## config.mk

```make
export PLATFORM = ihp-sg13g2
export DESIGN_NAME = gate_sweep_sequencer
export DESIGN_NICKNAME = d
export VERILOG_FILES = /design/src/rtl/gate_sweep_sequencer.sv
export SDC_FILE = /design/constraint.sdc
export NUM_CORES = 1
export LEC_CHECK = 0
export ABC_AREA = 1
export BUFFER_PORTS_ARGS = -buffer_cell sg13g2_buf_2
export CAP_MARGIN = 20
export CORE_MARGIN = 17
export CORE_UTILIZATION = 50
export CTS_CLUSTER_SIZE = 6
export DETAILED_ROUTE_END_ITERATION = 12
export PLACE_DENSITY = 0.87
export SYNTH_ARGS = -nofsm -noshare
export SYNTH_HDL_FRONTEND = slang
export SYNTH_SLANG_ARGS = --single-unit
```

## constraint.sdc

```tcl
create_clock -name clk -period 0.9 [get_ports clk]
set_input_delay 0 -clock clk [delete_from_list [all_inputs] [get_ports clk]]
set_output_delay 0 -clock clk [all_outputs]
set_load 0.01 [all_outputs]
```

## src/rtl/gate_sweep_sequencer.sv

```systemverilog
// Clocked exhaustive sweep of a 3-input gate cell against a truth table.
// Optional GSS_STOP_ON_FAIL_EN: end the sweep at the first mismatching vector.
module gate_sweep_sequencer #(
    parameter int         SETTLE_CYCLES = 2,
    parameter logic [7:0] TRUTH         = 8'hF7
) (
    input  logic       clk,
    input  logic       rst,
    input  logic       start,
    input  logic       y,
    output logic       a,
    output logic       b,
    output logic       c,
    output logic       busy,
    output logic       done,
    output logic       pass,
    output logic [3:0] err_count,
    output logic [7:0] fail_vec
);

    localparam logic [1:0] IDLE   = 2'd0;
    localparam logic [1:0] SETTLE = 2'd1;
    localparam logic [1:0] SAMPLE = 2'd2;
    localparam logic [1:0] DONE   = 2'd3;

    localparam logic [3:0] RELOAD = 4'(SETTLE_CYCLES - 1);

    logic [1:0] state;
    logic [2:0] vec;
    logic [3:0] cnt;
    logic       mismatch;
    logic [3:0] err_next;
    logic       last;

    assign {a, b, c} = vec;
    assign mismatch  = (y != TRUTH[vec]);
    assign err_next  = err_count + {3'b000, mismatch};

`ifdef GSS_STOP_ON_FAIL_EN
    assign last = (vec == 3'd7) || mismatch;
`else
    assign last = (vec == 3'd7);
`endif

    always_ff @(posedge clk or posedge rst) begin
        if (rst) begin
            state     <= IDLE;
            vec       <= 3'd0;
            cnt       <= 4'd0;
            busy      <= 1'b0;
            done      <= 1'b0;
            pass      <= 1'b0;
            err_count <= 4'd0;
            fail_vec  <= 8'h00;
        end else begin
            case (state)
                IDLE, DONE: begin
                    if (start) begin
                        vec       <= 3'd0;
                        err_count <= 4'd0;
                        fail_vec  <= 8'h00;
                        done      <= 1'b0;
                        pass      <= 1'b0;
                        busy      <= 1'b1;
                        cnt       <= RELOAD;
                        state     <= SETTLE;
                    end
                end
                SETTLE: begin
                    if (cnt == 4'd0) state <= SAMPLE;
                    else             cnt   <= cnt - 4'd1;
                end
                SAMPLE: begin
                    if (mismatch) begin
                        fail_vec[vec] <= 1'b1;
                        err_count     <= err_next;
                    end
                    // Next vector launches on the same edge that samples this one.
                    if (last) begin
                        busy  <= 1'b0;
                        done  <= 1'b1;
                        pass  <= (err_next == 4'd0);
                        state <= DONE;
                    end else begin
                        vec   <= vec + 3'd1;
                        cnt   <= RELOAD;
                        state <= SETTLE;
                    end
                end
                default: state <= IDLE;
            endcase
        end
    end

endmodule

```

; After elaboration in Yosys (flattened, before gate mapping)
; Memory sizes are Yosys's and may differ from the RTL's.
; Cells that the tools add are included.
[word_totals]
register_bits = 24
mem_bits_ro = 8
inputBits = 4
output_inout_bits = 18
word_cells = 65
mem_count = 1
[classes]
n_addsub = 3
order_cmp = 2
eq_ne = 11
mux = 28
bitwise_logic = 1
n_reduce_logical = 11
[memory_table]
columns = name, depth, width, read_ports, rd_clocked_by_memory_dff, wr, line_no
row1 = (no name shown), 8, 1, 1, 0, 0, 36  ; assign mismatch = (y != TRUTH[vec]);
[ops]
columns = op, n
row1 = 2-to-1 mux 4 bit, 5
row2 = 2-to-1 mux 8 bit, 2
row3 = case mux 8 bit (2 select lines), 1
row4 = inequality test 2 bit (second input constant), 6
row5 = case mux 4 bit (3 select lines), 1
row6 = AND reduction 3 bit, 4
row7 = zero test 4 bit, 2
row8 = bitwise OR 8 bit, 1
row9 = case mux 4 bit (2 select lines), 1
row10 = 2-to-1 mux 1 bit, 7
row11 = 2-to-1 mux 2 bit, 3
row12 = 2-to-1 mux 3 bit, 2
row13 = case mux 1 bit (2 select lines), 3
row14 = case mux 2 bit (3 select lines), 1
row15 = case mux 3 bit (2 select lines), 1
row16 = adder 4 x 1 -> 4 bit, 1
row17 = equality test 2 bit (second input constant), 2
row18 = less-than comparator 3 x 4 -> 1 bit (second input constant), 1
row19 = subtractor 4 x 1 -> 4 bit (second input constant), 1
row20 = adder 3 x 1 -> 3 bit (second input constant), 1
row21 = demux 1 bit (select 3 bit), 1
row22 = equality test 3 bit (second input constant), 1
row23 = greater-or-equal comparator 3 x 1 -> 1 bit (second input constant), 1
row24 = equality test 2 x 1 -> 1 bit (second input constant), 1
row25 = other kinds (6), 6

; Depth between registers and ports, before layout
; Gate-level depths: netlist of the first run.
[depth]
ltp_word = 7
depth_mapped = 10
mapped_depth_nobuf = 9

; Worst setup path after synthesis of the first run
; OpenSTA, ideal clock, no wires.
[synth_path]
kind = register to register
startpoint = reg vec[0]
endpoint = reg pass
setup_time_ns = 0.119
arrival_time_ns = 0.851
t_required_ns = 0.781
slack_ns = -0.070
path_stages_with_launch = 9
n_path_buf = 0
period_less_slack_ns = 0.970
path_cell_list = dfrbpq_1 nand2_2 nor2b_2 nand2_2 nand2_2 nand3_1 xnor2_1 nand2_1 nand2_1
[synth_via]
elab_chain_len = 7
word_cells_on_any_way = 10
classes_between = 1 x add/sub / 3 x eq/ne / 3 x mux / 2 x reduce/logical / 1 x memory
[synth_lines]
columns = item, line_no
row1 = start: declaration, 29  ; logic [2:0] vec;
row2 = start signal: assignment, 85  ; vec <= vec + 3'd1;
row3 = memory read (8 x 1 bit), n/a
row4 = 2-to-1 mux 1 bit (not written as such), 36
row5 = inequality test 1 bit, 36
row6 = adder 4 x 1 -> 4 bit, 37  ; assign err_next = err_count + {3'b000, mismatch};
row7 = zero test 4 bit, 82  ; pass <= (err_next == 4'd0);
row8 = 2-to-1 mux 1 bit, 79  ; if (last) begin
row9 = case mux 1 bit (2 select lines), 56  ; case (state)
row10 = end signal: assignment, 82
row11 = end: declaration, 16  ; output logic pass,
; Several ways; a longest one is shown, not always the timed one. The select of a mux whose other input is x is not followed.
; A chain may end at the register's enable or synchronous reset.

; Final worst setup path of the first run
[layout_path]
startpoint = reg vec[1]
endpoint = reg pass
; Same word-level chain as after synthesis.

==> metrics.md, run 1 <==
| Metric | Value |
|---|---|
| Reg2Reg Capture Point | `pass$_DFFE_PP0P_` |
| CTS Sinks | `24` |
| Synth Net Count | `148` |
| Final setup violation count | `23` |
| Area leader, netlist | `dfrbpq_1` |
| Pleak | `100 nW` |
| Core region area | `4230 um^2` |
| PnR worst setup slack | `-0.194 ns` |
| Setup Skew | `0.0106 ns` |
| Vias in the first global route | `1,176` |
| R2R Setup Slk | `-0.19 ns` |
| Die area | `10,000 um^2` |
| # fillers | `189` |
| GPL Wtd Cong | `0.454` |
| Hold Startpoint | `y` |
| F_max | `914 MHz` |
| Register area share after synthesis | `53.7%` |
| Hold buffers post-CTS | `0` |
| Peak supply drop | `0.00937 V` |
| Top-area cell type share of the netlist area | `53.7%` |
| Antenna violations before repair | `0` |
| R2r worst-path depth | `8` |
| WP data arrival | `1.19 ns` |
| Area growth syn-to-layout | `35.5%` |
| Power Total | `4.16 mW` |
| Number of I/O pins | `22` |
| Dpl ws | `-0.0787 ns` |
| Cell area after layout | `2970 um^2` |
| Type of origin of the critical path | `flop` |
| Routed via count | `1,300` |
| Min-Delay Path Class | `in2reg` |
| Failing checks | `negative setup slack` |
| Routed length per instance | `23.0 um` |
| Dpl hpwl | `3.21 mm` |
| Syn Inst Count | `144` |
| Unique masters post-synth | `19` |
| N_taps | `0` |
| Hold worst-path end | `fail_vec[7]$_DFFE_PP0P_` |
| Row count | `17` |
| Power density over the cells | `1400 nW/um^2` |
| Die Y-Extent | `100 um` |
| Gr usage total | `6.90%` |
| Antenna diodes | `0` |
| Max-fanout violation count | `0` |
| GR Overflow Total | `0` |
| Worst EP required | `0.99 ns` |
| Tmin final | `1.09 ns` |
| WL Metal2 | `2.65 mm` |
| Hold path depth | `4` |
| TritonCTS buffer count | `5` |
| Synthesis Warnings | `1` |
| Critical Path Sink Type | `flop` |
| Wire length on Metal4 | `385 um` |
| Critical path class | `reg2reg` |
| Tcrit/Tclk final | `122%` |
| Final wirelength | `5.08 mm` |
| CTS H-tree lvls | `2` |
| Worst skew pair latency | `0.21 ns` |
| Die Wd | `100 um` |
| First-pass GRT wire length | `7.43 mm` |
| Share of cells above drive strength 1 | `37.1%` |
| DR vias/cell | `5.88` |
| Clock root buffer | `buf_2` |
| Post-synthesis register bit count | `24` |
| Max Slew Vio Count | `0` |
| Delay of the slowest critical-path stage | `0.22 ns` |
| # DRC | `0` |
| Slew @ Worst Pin | `0.203 ns` |
| First-pass DRT Iterations | `4` |
| Worst R2R Start | `vec[1]$_DFFE_PP0P_` |
| CTS Buffer Depth | `2` |
| Avg Synthesized Cell Area | `15.2 um^2` |
| Largest cells by area after synthesis | `dfrbpq_1 54%, nand2_1 8.6%, a21oi_1 5.4%` |
| Initial Util | `51.8%` |
| Metal3 wire length | `2.04 mm` |
| Routed Antenna Nets | `0` |
| Slowest cell on the critical path | `dfrbpq_2` |
| Outcome | `finished, violations left` |
| Relative slew slack | `91.9%` |
| Nets@finish | `224` |
| Largest net degree at the start of global routing | `9` |
| IO buf count | `21` |
| RSZ-0062 raised after global routing | `true` |
| CTS tree | `built` |
| Fin. Hold Viols | `0` |
| Reg clk slew, reported paths | `0.08 ns` |
| Worst Path Max Fanout | `3` |
| Max cap viols | `0` |
| CP Cell Sequence | `nand3_1 -> buf_1 -> nand2_1 -> nand3_1 -> xnor2_1 -> nor2_2 -> nand2_2 -> nand2_2` |
| Detailed router's first-iteration violation count | `121` |
| Cell Area, Synth | `2190 um^2` |
| DP Area | `2540 um^2` |
## cells by family (layout without fill, tap and decap cells)
kind of cell / Yosys count / after routing / share of synthesized area (%)
AND/OR/NAND/NOR: 61 / 61 / 23.7
XOR/XNOR: 3 / 3 / 1.99
flip-flops: 24 / 24 / 53.7
AO/OA/AOI/OAI: 27 / 27 / 11.5
buffers and inverters: 29 / 106 / 9.11
## worst max-delay path: cells and delay by family, from the launching register on
family | cells | cell delay (ns)
xor gates and xnor gates | 1 | 0.17
buffers and inverters | 1 | 0.11
and+or+nand+nor | 6 | 0.48
DFF | 1 | 0.22
## per-layer routing
| metal | global-route usage [%] | up-vias | part of all wire [%] |
|---|---|---|---|
| Metal1 | - | 632 | - |
| Metal2 | 19.6 | 599 | 52 |
| Metal3 | 9.35 | 65 | 40 |
| Metal4 | 0 | 4 | 7.6 |
| Metal5 | 0 | - | 0.22 |
## where the power goes
group	switching, mW	internal, mW
registers	0.140	1.85
clock network	0.225	0.148
logic	1.03	0.771
## worst max-delay path by stage
stage	startpoint	depth (start not counted)	slack [ns]	endpoint
finish	vec[1]$_DFFE_PP0P_	8	-0.19	pass$_DFFE_PP0P_
global route	vec[2]$_DFFE_PP0P_	9	-0.23	err_count[1]$_DFFE_PP0P_
CTS	state[0]$_DFFE_PP0P_	9	-0.05	cnt[1]$_DFFE_PP0P_
detailed placement	state[1]$_DFFE_PP0P_	10	-0.08	cnt[1]$_DFFE_PP0P_
global placement	state[1]$_DFFE_PP0P_	10	0.01	err_count[1]$_DFFE_PP0P_
floorplan	vec[0]$_DFFE_PP0P_	8	-0.007	pass$_DFFE_PP0P_
## timing repair
action / in CTS / in global routing
pin swaps: 7 / 11
gates cloned: 0 / 0
setup endpoints to repair: 20 / 22
resized for setup: 8 / 27
setup buffers: 14 / 14
## registers in the layout (all words and copies together), names as in the netlist
signal	cells
pass	1
vec	3
err_count	4
fail_vec	8
state	2
done	1
busy	1
cnt	4
## placed cells by master (no fill, tap or decap), drive strengths merged
cell type / n
buf: 78
nand2: 33
inv: 28
dfrbpq: 24
a21oi: 13
o21ai: 12
nand3: 11
nor2: 10
nor3: 3
xnor2: 3
a21o: 2
nand4: 2
nor2b: 1
nand2b: 1
## synth_stat cells
library cell,instances
a21o_1,2
a21oi_1,13
buf_8,1
dfrbpq_1,24
inv_1,21
inv_2,4
inv_4,3
nand2_1,26
nand2_2,7
nand2b_1,1
nand3_1,11
nand4_1,2
nor2_1,9
nor2_2,1
nor2b_2,1
nor3_1,2
nor3_2,1
o21ai_1,12
xnor2_1,3
## area by class of cell
cell class | instances | area [um^2] | area share (%)
flip-flops and latches | 24 | 1180 | 39.9
multi-input cells | 91 | 898 | 30.3
repair buffers | 70 | 630 | 21.2
inverters | 28 | 187 | 6.30
clock buffers | 8 | 67.1 | 2.26
## metrics by stage
step	util (%)	TNS [ns]	std cells	hold slack [ns]
after floorplan	-	-0.0101	144	0.168
after global placement	60.0	0	187	0.242
after detailed placement	60.0	-0.560	187	0.243
after CTS	65.1	-0.375	209	0.0436
after global routing	70.2	-3.43	221	0.0577
final	70.2	-2.18	221	0.0827
(Power assumes the default switching activity.)
==> inputs of run 2 (changes only) <==
--- a/config.mk
+++ b/config.mk
@@ -13,6 +13,7 @@
 export CTS_CLUSTER_SIZE = 6
 export DETAILED_ROUTE_END_ITERATION = 12
 export PLACE_DENSITY = 0.87
+export SETUP_SLACK_MARGIN = 0.1
 export SYNTH_ARGS = -nofsm -noshare
 export SYNTH_HDL_FRONTEND = slang
 export SYNTH_SLANG_ARGS = --single-unit
==> run 2 against run 1 <==
Effect of this change:
- the run still ends with negative setup slack unresolved
- clock power about the same
- via count decreased by 11%
- global-route usage decreased by 0.57 points
- utilization decreased by 1.3 points
- flip-flop and latch count unchanged
- sequential share of layout area increased by 0.77 points
- maximum frequency increased by 13%
- critical path type unchanged
- largest power group unchanged
==> metrics.md, run 2 (synthesis gave the netlist of run 1 again) <==
| Metric | Value |
|---|---|
| Outcome | `finished, violations left` |
| Failing checks | `negative setup slack` |
| Min-Delay Path Class | `in2reg` |
| Hold slack | `0.0744 ns (-0.00826 ns)` |
| Critical path class | `reg2reg` |
| Hold worst-path end | `fail_vec[7]$_DFFE_PP0P_` |
| WP data arrival | `1.06 ns (-0.13 ns)` |
| First-pass DRT Iterations | `4 (unchanged)` |
| Power density over the cells | `1390 nW/um^2 (-0.90%)` |
| IO buf count | `21 (unchanged)` |
| Top flop regs | `fail_vec: 8 flops, cnt: 4 flops, err_count: 4 flops` |
| Most flop-heavy register | `fail_vec` |
| Hold path depth | `4 (unchanged)` |
| Die Wd | `100 um (unchanged)` |
| Cell area after layout | `2910 um^2 (-1.9%)` |
| Core region area | `4230 um^2 (unchanged)` |
| Critical Path Sink Type | `flop` |
| # DRC | `0 (unchanged)` |
| Final Util | `68.9% (-1.3 points)` |
| Type of origin of the critical path | `flop` |
| Setup_tns | `-0.361 ns (+1.81 ns)` |
| R2r worst-path depth | `8 (unchanged)` |
| Worst Path Max Fanout | `7 (+4)` |
| GR Overflow Total | `0 (unchanged)` |
| Clock root buffer | `buf_2` |
| Hold buffers post-CTS | `0 (unchanged)` |
| R2R Setup Slk | `-0.07 ns (+0.12 ns)` |
| Routed via count | `1,160 (-11%)` |
| TritonCTS buffer count | `5 (unchanged)` |
| CTS Sinks | `24 (unchanged)` |
| Placed insts | `182 (-2.7%)` |
| Die Y-Extent | `100 um (unchanged)` |
| Number of I/O pins | `22 (unchanged)` |
| Antenna violations before repair | `0 (unchanged)` |
| Commonest non-fill, non-tap cell in the layout | `buf_2` |
| DP Area | `2530 um^2 (-0.14%)` |
| Dpl ws | `-0.0359 ns (+0.0427 ns)` |
| Switching share of total power | `31.8% (-1.7 points)` |
| Max Slew Vio Count | `0 (unchanged)` |
| Combinational group share of total power | `42.1% (-1.1 points)` |
| Final wirelength | `4.37 mm (-14%)` |
| Worst R2R Start | `vec[2]$_DFFE_PP0P_` |
| Most frequent cells in the layout | `38 x buf_2, 26 x buf_1, 19 x dfrbpq_1` |
| Dpl hpwl | `3.04 mm (-5.1%)` |
| CTS tree | `built` |
| Setup Skew | `0.00764 ns (-0.00292 ns)` |
| Antenna diodes | `0 (unchanged)` |
| P_sw | `1.29 mW (-7.6%)` |
| Power Total | `4.05 mW (-2.8%)` |
| Gr usage total | `6.33% (-0.57 points)` |
| Area growth syn-to-layout | `32.9%` |
| DR vias/cell | `5.50 (-6.5%)` |
| Tcrit/Tclk final | `108% (-14 points)` |
| Largest net degree at the start of global routing | `9 (unchanged)` |
| Pleak | `100 nW (+0.12%)` |
| First-pass GRT wire length | `6.70 mm (-9.9%)` |
| Die area | `10,000 um^2 (unchanged)` |
| F_max | `1030 MHz (+13%)` |
| Hold Startpoint | `y` |
| Slew @ Worst Pin | `0.179 ns (-0.0246 ns)` |
| CTS Buffer Depth | `2 (unchanged)` |
| Max cap viols | `0 (unchanged)` |
| Clock share of power | `9.2% (+0.2 points)` |
| Routed Antenna Nets | `0 (unchanged)` |
| Vias in the first global route | `1,110 (-5.6%)` |
| Fin. Hold Viols | `0 (unchanged)` |
| Initial Util | `51.8% (unchanged)` |
| Row count | `17 (unchanged)` |
| Reg2Reg Capture Point | `err_count[2]$_DFFE_PP0P_` |
| CTS H-tree lvls | `2 (unchanged)` |
| PnR worst setup slack | `-0.0717 ns (+0.123 ns)` |
| RSZ-0062 raised after global routing | `true` |
| Share of cells above drive strength 1 | `40.3% (+3.2 points)` |
| Finished Layout Cells | `211 (-4.5%)` |
| Peak supply drop | `0.0169 V (+81%)` |
| Worst EP required | `0.99 ns (about the same)` |
| Flip-flop count of the largest register after layout | `8 (unchanged)` |
| GPL Wtd Cong | `0.451 (-0.73%)` |
| Routed length per instance | `20.7 um (-10%)` |
| Nets@finish | `214 (-4.5%)` |
| Relative slew slack | `92.9% (+0.98 points)` |
| Worst skew pair latency | `0.21 ns (about the same)` |
| N_taps | `0 (unchanged)` |
| Final setup violation count | `12 (-48%)` |
| Detailed router's first-iteration violation count | `116 (-4.1%)` |
| Int Pwr | `2.76 mW (-0.36%)` |
| Sequential share of power | `48.7% (+0.9 points)` |
| Reg clk slew, reported paths | `0.07 ns (about the same)` |
| Tmin final | `0.972 ns (-0.123 ns)` |
| Max-fanout violation count | `0 (unchanged)` |
[run 2: cell types whose count changed in the layout (fill, tap and decap cells not counted), moves of 3 or more]
| cell | before | now |
|---|---|---|
| buf_1 | 38 | 26 |
| inv_2 | 4 | 7 |
| nand2_1 | 19 | 16 |
| nand2_2 | 14 | 17 |
[run 2: worst max path at each step]
stage | start | endpoint | cells after the start
6_report | vec[2]$_DFFE_PP0P_ | err_count[2]$_DFFE_PP0P_ | 8
5_1_grt | vec[0]$_DFFE_PP0P_ | err_count[2]$_DFFE_PP0P_ | 7
4_1_cts | state[0]$_DFFE_PP0P_ | err_count[2]$_DFFE_PP0P_ | 9
3_5_place_dp | state[0]$_DFFE_PP0P_ | fail_vec[0]$_DFFE_PP0P_ | 8
3_3_place_gp | state[0]$_DFFE_PP0P_ | fail_vec[0]$_DFFE_PP0P_ | 8
2_1_floorplan | vec[0]$_DFFE_PP0P_ | pass$_DFFE_PP0P_ | 8
[run 2: routing by layer]
metal / part of all wire (%) / global-route usage (%) / wire length [um] / vias to the layer above
Metal5: 0 / 0 / 0 / -
Metal4: 5.6 / 0.351 / 245 / 0
Metal3: 36 / 7.65 / 1580 / 47
Metal2: 58 / 18.8 / 2550 / 505
Metal1: - / - / - / 608
[run 2: power groups by stage]
| stage | clock network (mW) | registers [mW] | logic [mW] |
|---|---|---|---|
| finish | 0.374 | 1.97 | 1.70 |
| global route | 0.433 | 1.98 | 1.88 |
| CTS | 0.389 | 1.96 | 1.42 |
| detailed placement | 0 | 1.99 | 1.28 |
| global placement | 0 | 1.98 | 1.22 |
| floorplan | 0 | 2.05 | 0.747 |
[run 2: area by class of cell]
| class | count | area [um^2] |
|---|---|---|
| Fill cell | 216 | 1320 |
| Sequential cell | 24 | 1180 |
| Multi-Input combinational cell | 91 | 894 |
| Timing Repair Buffer | 60 | 582 |
| Inverter | 28 | 181 |
| Clock buffer | 8 | 67.1 |
[run 2: timing repair]
| item | in CTS | in global routing |
|---|---|---|
| endpoints found under the setup margin | 24 | 24 |
| gates resized for setup | 10 | 20 |
| setup buffers | 13 | 8 |
| pin swaps | 5 | 15 |
[run 2: worst max-delay path, cell delays in order, from the launching register on]
cell      delay, ns
dfrbpq_2       0.21
inv_4          0.03
nand3_1        0.11
nand2_2        0.07
nand2_2        0.07
nand2_2        0.06
nand2_2        0.13
buf_2          0.11
o21ai_1        0.07
==> inputs of run 3 (changes only) <==
--- a/config.mk
+++ b/config.mk
@@ -8,10 +8,11 @@
 export ABC_AREA = 1
 export BUFFER_PORTS_ARGS = -buffer_cell sg13g2_buf_2
 export CAP_MARGIN = 20
-export CORE_MARGIN = 17
+export CORE_MARGIN = 20
 export CORE_UTILIZATION = 50
 export CTS_CLUSTER_SIZE = 6
 export DETAILED_ROUTE_END_ITERATION = 12
+export GPL_TIMING_DRIVEN = 0
 export PLACE_DENSITY = 0.87
 export SETUP_SLACK_MARGIN = 0.1
 export SYNTH_ARGS = -nofsm -noshare
==> run 3 against run 2 <==
Effect of this change:
- the flow still finishes with violations (negative setup slack)
- via count increased by 5.3%
- sequential power about the same
- clock power decreased by 3%
- non-clock buffer count increased by 4
- cell count increased by 1.4%
- wire length increased by 13%
- register-to-register slack got worse by 0.10 ns
- first-iteration DRC count decreased by 6.9%
- sequential share of layout area decreased by 2.0 points
- worst hold slack improved by 0.014 ns
- die area increased by 12%
- maximum frequency decreased by 9.6%
- largest cell class unchanged
- largest power group is now combinational cells
==> metrics.md, run 3 (synthesis gave the netlist of run 1 again) <==
| Metric | Value |
|---|---|
| GR Overflow Total | `0 (unchanged)` |
| Die area | `11,300 um^2 (+12%)` |
| Dpl hpwl | `3.12 mm (+2.5%)` |
| Clock root buffer | `buf_2` |
| Initial Util | `55.1% (+3.2 points)` |
| Largest net degree at the start of global routing | `9 (unchanged)` |
| Min-Delay Path Class | `in2reg` |
| Power Total | `4.41 mW (+9.0%)` |
| Power density over the cells | `1440 nW/um^2 (+3.7%)` |
| Busiest grt layer | `Metal2` |
| Slew @ Worst Pin | `0.239 ns (+0.0606 ns)` |
| Die Y-Extent | `106 um (+6.0%)` |
| Antenna diodes | `0 (unchanged)` |
| Flip-flop count of the largest register after layout | `8 (unchanged)` |
| WP data arrival | `1.16 ns (+0.10 ns)` |
| Number of I/O pins | `22 (unchanged)` |
| Routed via count | `1,222 (+5.3%)` |
| Worst Path Max Fanout | `4 (-3)` |
| P_sw | `1.42 mW (+11%)` |
| Clock share of power | `8.2% (-1.0 points)` |
| Max Slew Vio Count | `0 (unchanged)` |
| Switching share of total power | `32.3% (+0.45 points)` |
| Pleak | `83.4 nW (-17%)` |
| GRT Metal4 Usage | `0.703% (+0.35 points)` |
| Detailed router's first-iteration violation count | `108 (-6.9%)` |
| Row count | `16 (-1)` |
| Metal3 Use GR | `8.49% (+0.84 points)` |
| Reg clk slew, reported paths | `0.07 ns (about the same)` |
| Max-fanout violation count | `0 (unchanged)` |
| TritonCTS buffer count | `5 (unchanged)` |
| Routed Antenna Nets | `0 (unchanged)` |
| CTS Buffer Depth | `2 (unchanged)` |
| Hold buffers post-CTS | `0 (unchanged)` |
| Cell area after layout | `3060 um^2 (+5.2%)` |
| Top flop regs | `fail_vec: 8 flops, cnt: 4 flops, err_count: 4 flops` |
| Finished Layout Cells | `214 (+1.4%)` |
| CTS H-tree lvls | `2 (unchanged)` |
| Die Wd | `106 um (+6.0%)` |
| Combinational group share of total power | `46.6% (+4.5 points)` |
| F_max | `930 MHz (-9.6%)` |
| Fin. Hold Viols | `0 (unchanged)` |
| Area growth syn-to-layout | `39.8%` |
| Metal2 Use GR | `17.0% (-1.8 points)` |
| Peak supply drop | `0.0193 V (+14%)` |
| Setup Skew | `0.00328 ns (-0.00436 ns)` |
| First-pass DRT Iterations | `4 (unchanged)` |
| DP Area | `2450 um^2 (-3.4%)` |
| Int Pwr | `2.99 mW (+8.3%)` |
| CTS Sinks | `24 (unchanged)` |
| Max cap viols | `0 (unchanged)` |
| DR vias/cell | `5.71 (+3.9%)` |
| # DRC | `0 (unchanged)` |
| Worst skew pair latency | `0.20 ns (about the same)` |
| Failing checks | `negative setup slack` |
| Type of origin of the critical path | `flop` |
| Vias in the first global route | `1,186 (+6.8%)` |
| Final setup violation count | `24 (+12)` |
| Critical Path Sink Type | `flop` |
| Final wirelength | `4.95 mm (+13%)` |
| Sequential share of power | `45.1% (-3.6 points)` |
| Core region area | `3980 um^2 (-5.9%)` |
| N_taps | `0 (unchanged)` |
| Outcome | `finished, violations left` |
| Commonest non-fill, non-tap cell in the layout | `buf_2` |
| Relative slew slack | `90.5% (-2.4 points)` |
| Nets@finish | `218 (+1.9%)` |
| Tcrit/Tclk final | `119% (+12 points)` |
| Share of cells above drive strength 1 | `41.6% (+1.3 points)` |
| Final Util | `77.0% (+8.1 points)` |
| CTS tree | `built` |
| Critical path class | `reg2reg` |
| IO buf count | `21 (unchanged)` |
| Tmin final | `1.08 ns (+0.104 ns)` |
| GPL Wtd Cong | `0.475 (+5.4%)` |
| PnR worst setup slack | `-0.175 ns (-0.104 ns)` |
| Worst EP required | `0.98 ns (about the same)` |
| Most flop-heavy register | `fail_vec` |
| RSZ-0062 raised after global routing | `true` |
| Most frequent cells in the layout | `31 x buf_2, 30 x buf_1, 19 x inv_1, 19 x dfrbpq_1, 18 x nand2_2` |
| Antenna violations before repair | `0 (unchanged)` |
| Placed insts | `171 (-6.0%)` |
| First-pass GRT wire length | `7.52 mm (+12%)` |
| Routed length per instance | `23.1 um (+12%)` |
| Gr usage total | `6.25% (-0.085 points)` |
-- run 3: power groups by stage --
| stage | clock (mW) | sequential, mW | combinational [mW] |
|---|---|---|---|
| global placement | 0 | 2.03 | 1.06 |
| finish | 0.363 | 1.99 | 2.06 |
| detailed placement | 0 | 2.01 | 1.16 |
| floorplan | 0 | 2.05 | 0.747 |
| global route | 0.411 | 2.01 | 2.23 |
| CTS | 0.370 | 1.98 | 1.75 |
-- run 3: path summary, 6_finish.rpt --
check / slack [ns] / startpoint / cells past startpoint / to
worst max-delay path: -0.18 / state[0]$_DFFE_PP0P_ / 11 / fail_vec[5]$_DFFE_PP0P_
worst min-delay path: 0.09 / y / 4 / fail_vec[7]$_DFFE_PP0P_
worst max register to register: -0.18 / state[0]$_DFFE_PP0P_ / 11 / fail_vec[5]$_DFFE_PP0P_
worst min register to register: 0.29 / fail_vec[3]$_DFFE_PP0P_ / 2 / fail_vec[3]$_DFFE_PP0P_
max in group asynchronous: 0.44 / rst / 4 / cnt[0]$_DFFE_PP0P_
min in group asynchronous: 0.15 / rst / 3 / vec[0]$_DFFE_PP0P_
-- run 3: worst max-delay path, cell delays in order (launching register included) --
cell	delay (ns)
dfrbpq_2	0.22
buf_8	0.08
nand2_2	0.05
inv_4	0.03
nor3_2	0.13
buf_8	0.11
buf_16	0.07
inv_8	0.02
nand2_2	0.05
buf_4	0.11
nand2_1	0.05
o21ai_1	0.04
-- run 3: what timing repair did --
item / in CTS / in global routing
setup buffers: 27 / 9
endpoints found under the setup margin: 24 / 25
resized for setup: 32 / 14
pin swaps: 17 / 13
-- run 3: cell type report --
| cell class | count | area [um^2] |
|---|---|---|
| sequential | 24 | 1180 |
| clock buffer | 7 | 59.9 |
| buffer | 1 | 23.6 |
| fill | 164 | 916 |
| multi-input combinational | 91 | 922 |
| timing repair buffer | 63 | 677 |
| inverter | 28 | 194 |
-- run 3: stage by stage --
| step | setup WS, ns | TNS, ns | hold slack (ns) |
|---|---|---|---|
| 2_1_floorplan | -0.00729 | -0.0102 | 0.168 |
| 3_3_place_gp | -0.0930 | -0.609 | 0.242 |
| 3_5_place_dp | -0.278 | -2.78 | 0.242 |
| 4_1_cts | -0.114 | -1.08 | 0.0504 |
| 5_1_grt | -0.221 | -3.71 | 0.0711 |
| 6_report | -0.175 | -2.21 | 0.0884 |
-- run 3: per-layer routing --
layer	wire length [um]	up-vias
Metal2	2850	557
Metal3	1830	45
Metal5	0	-
Metal1	-	620
Metal4	263	0
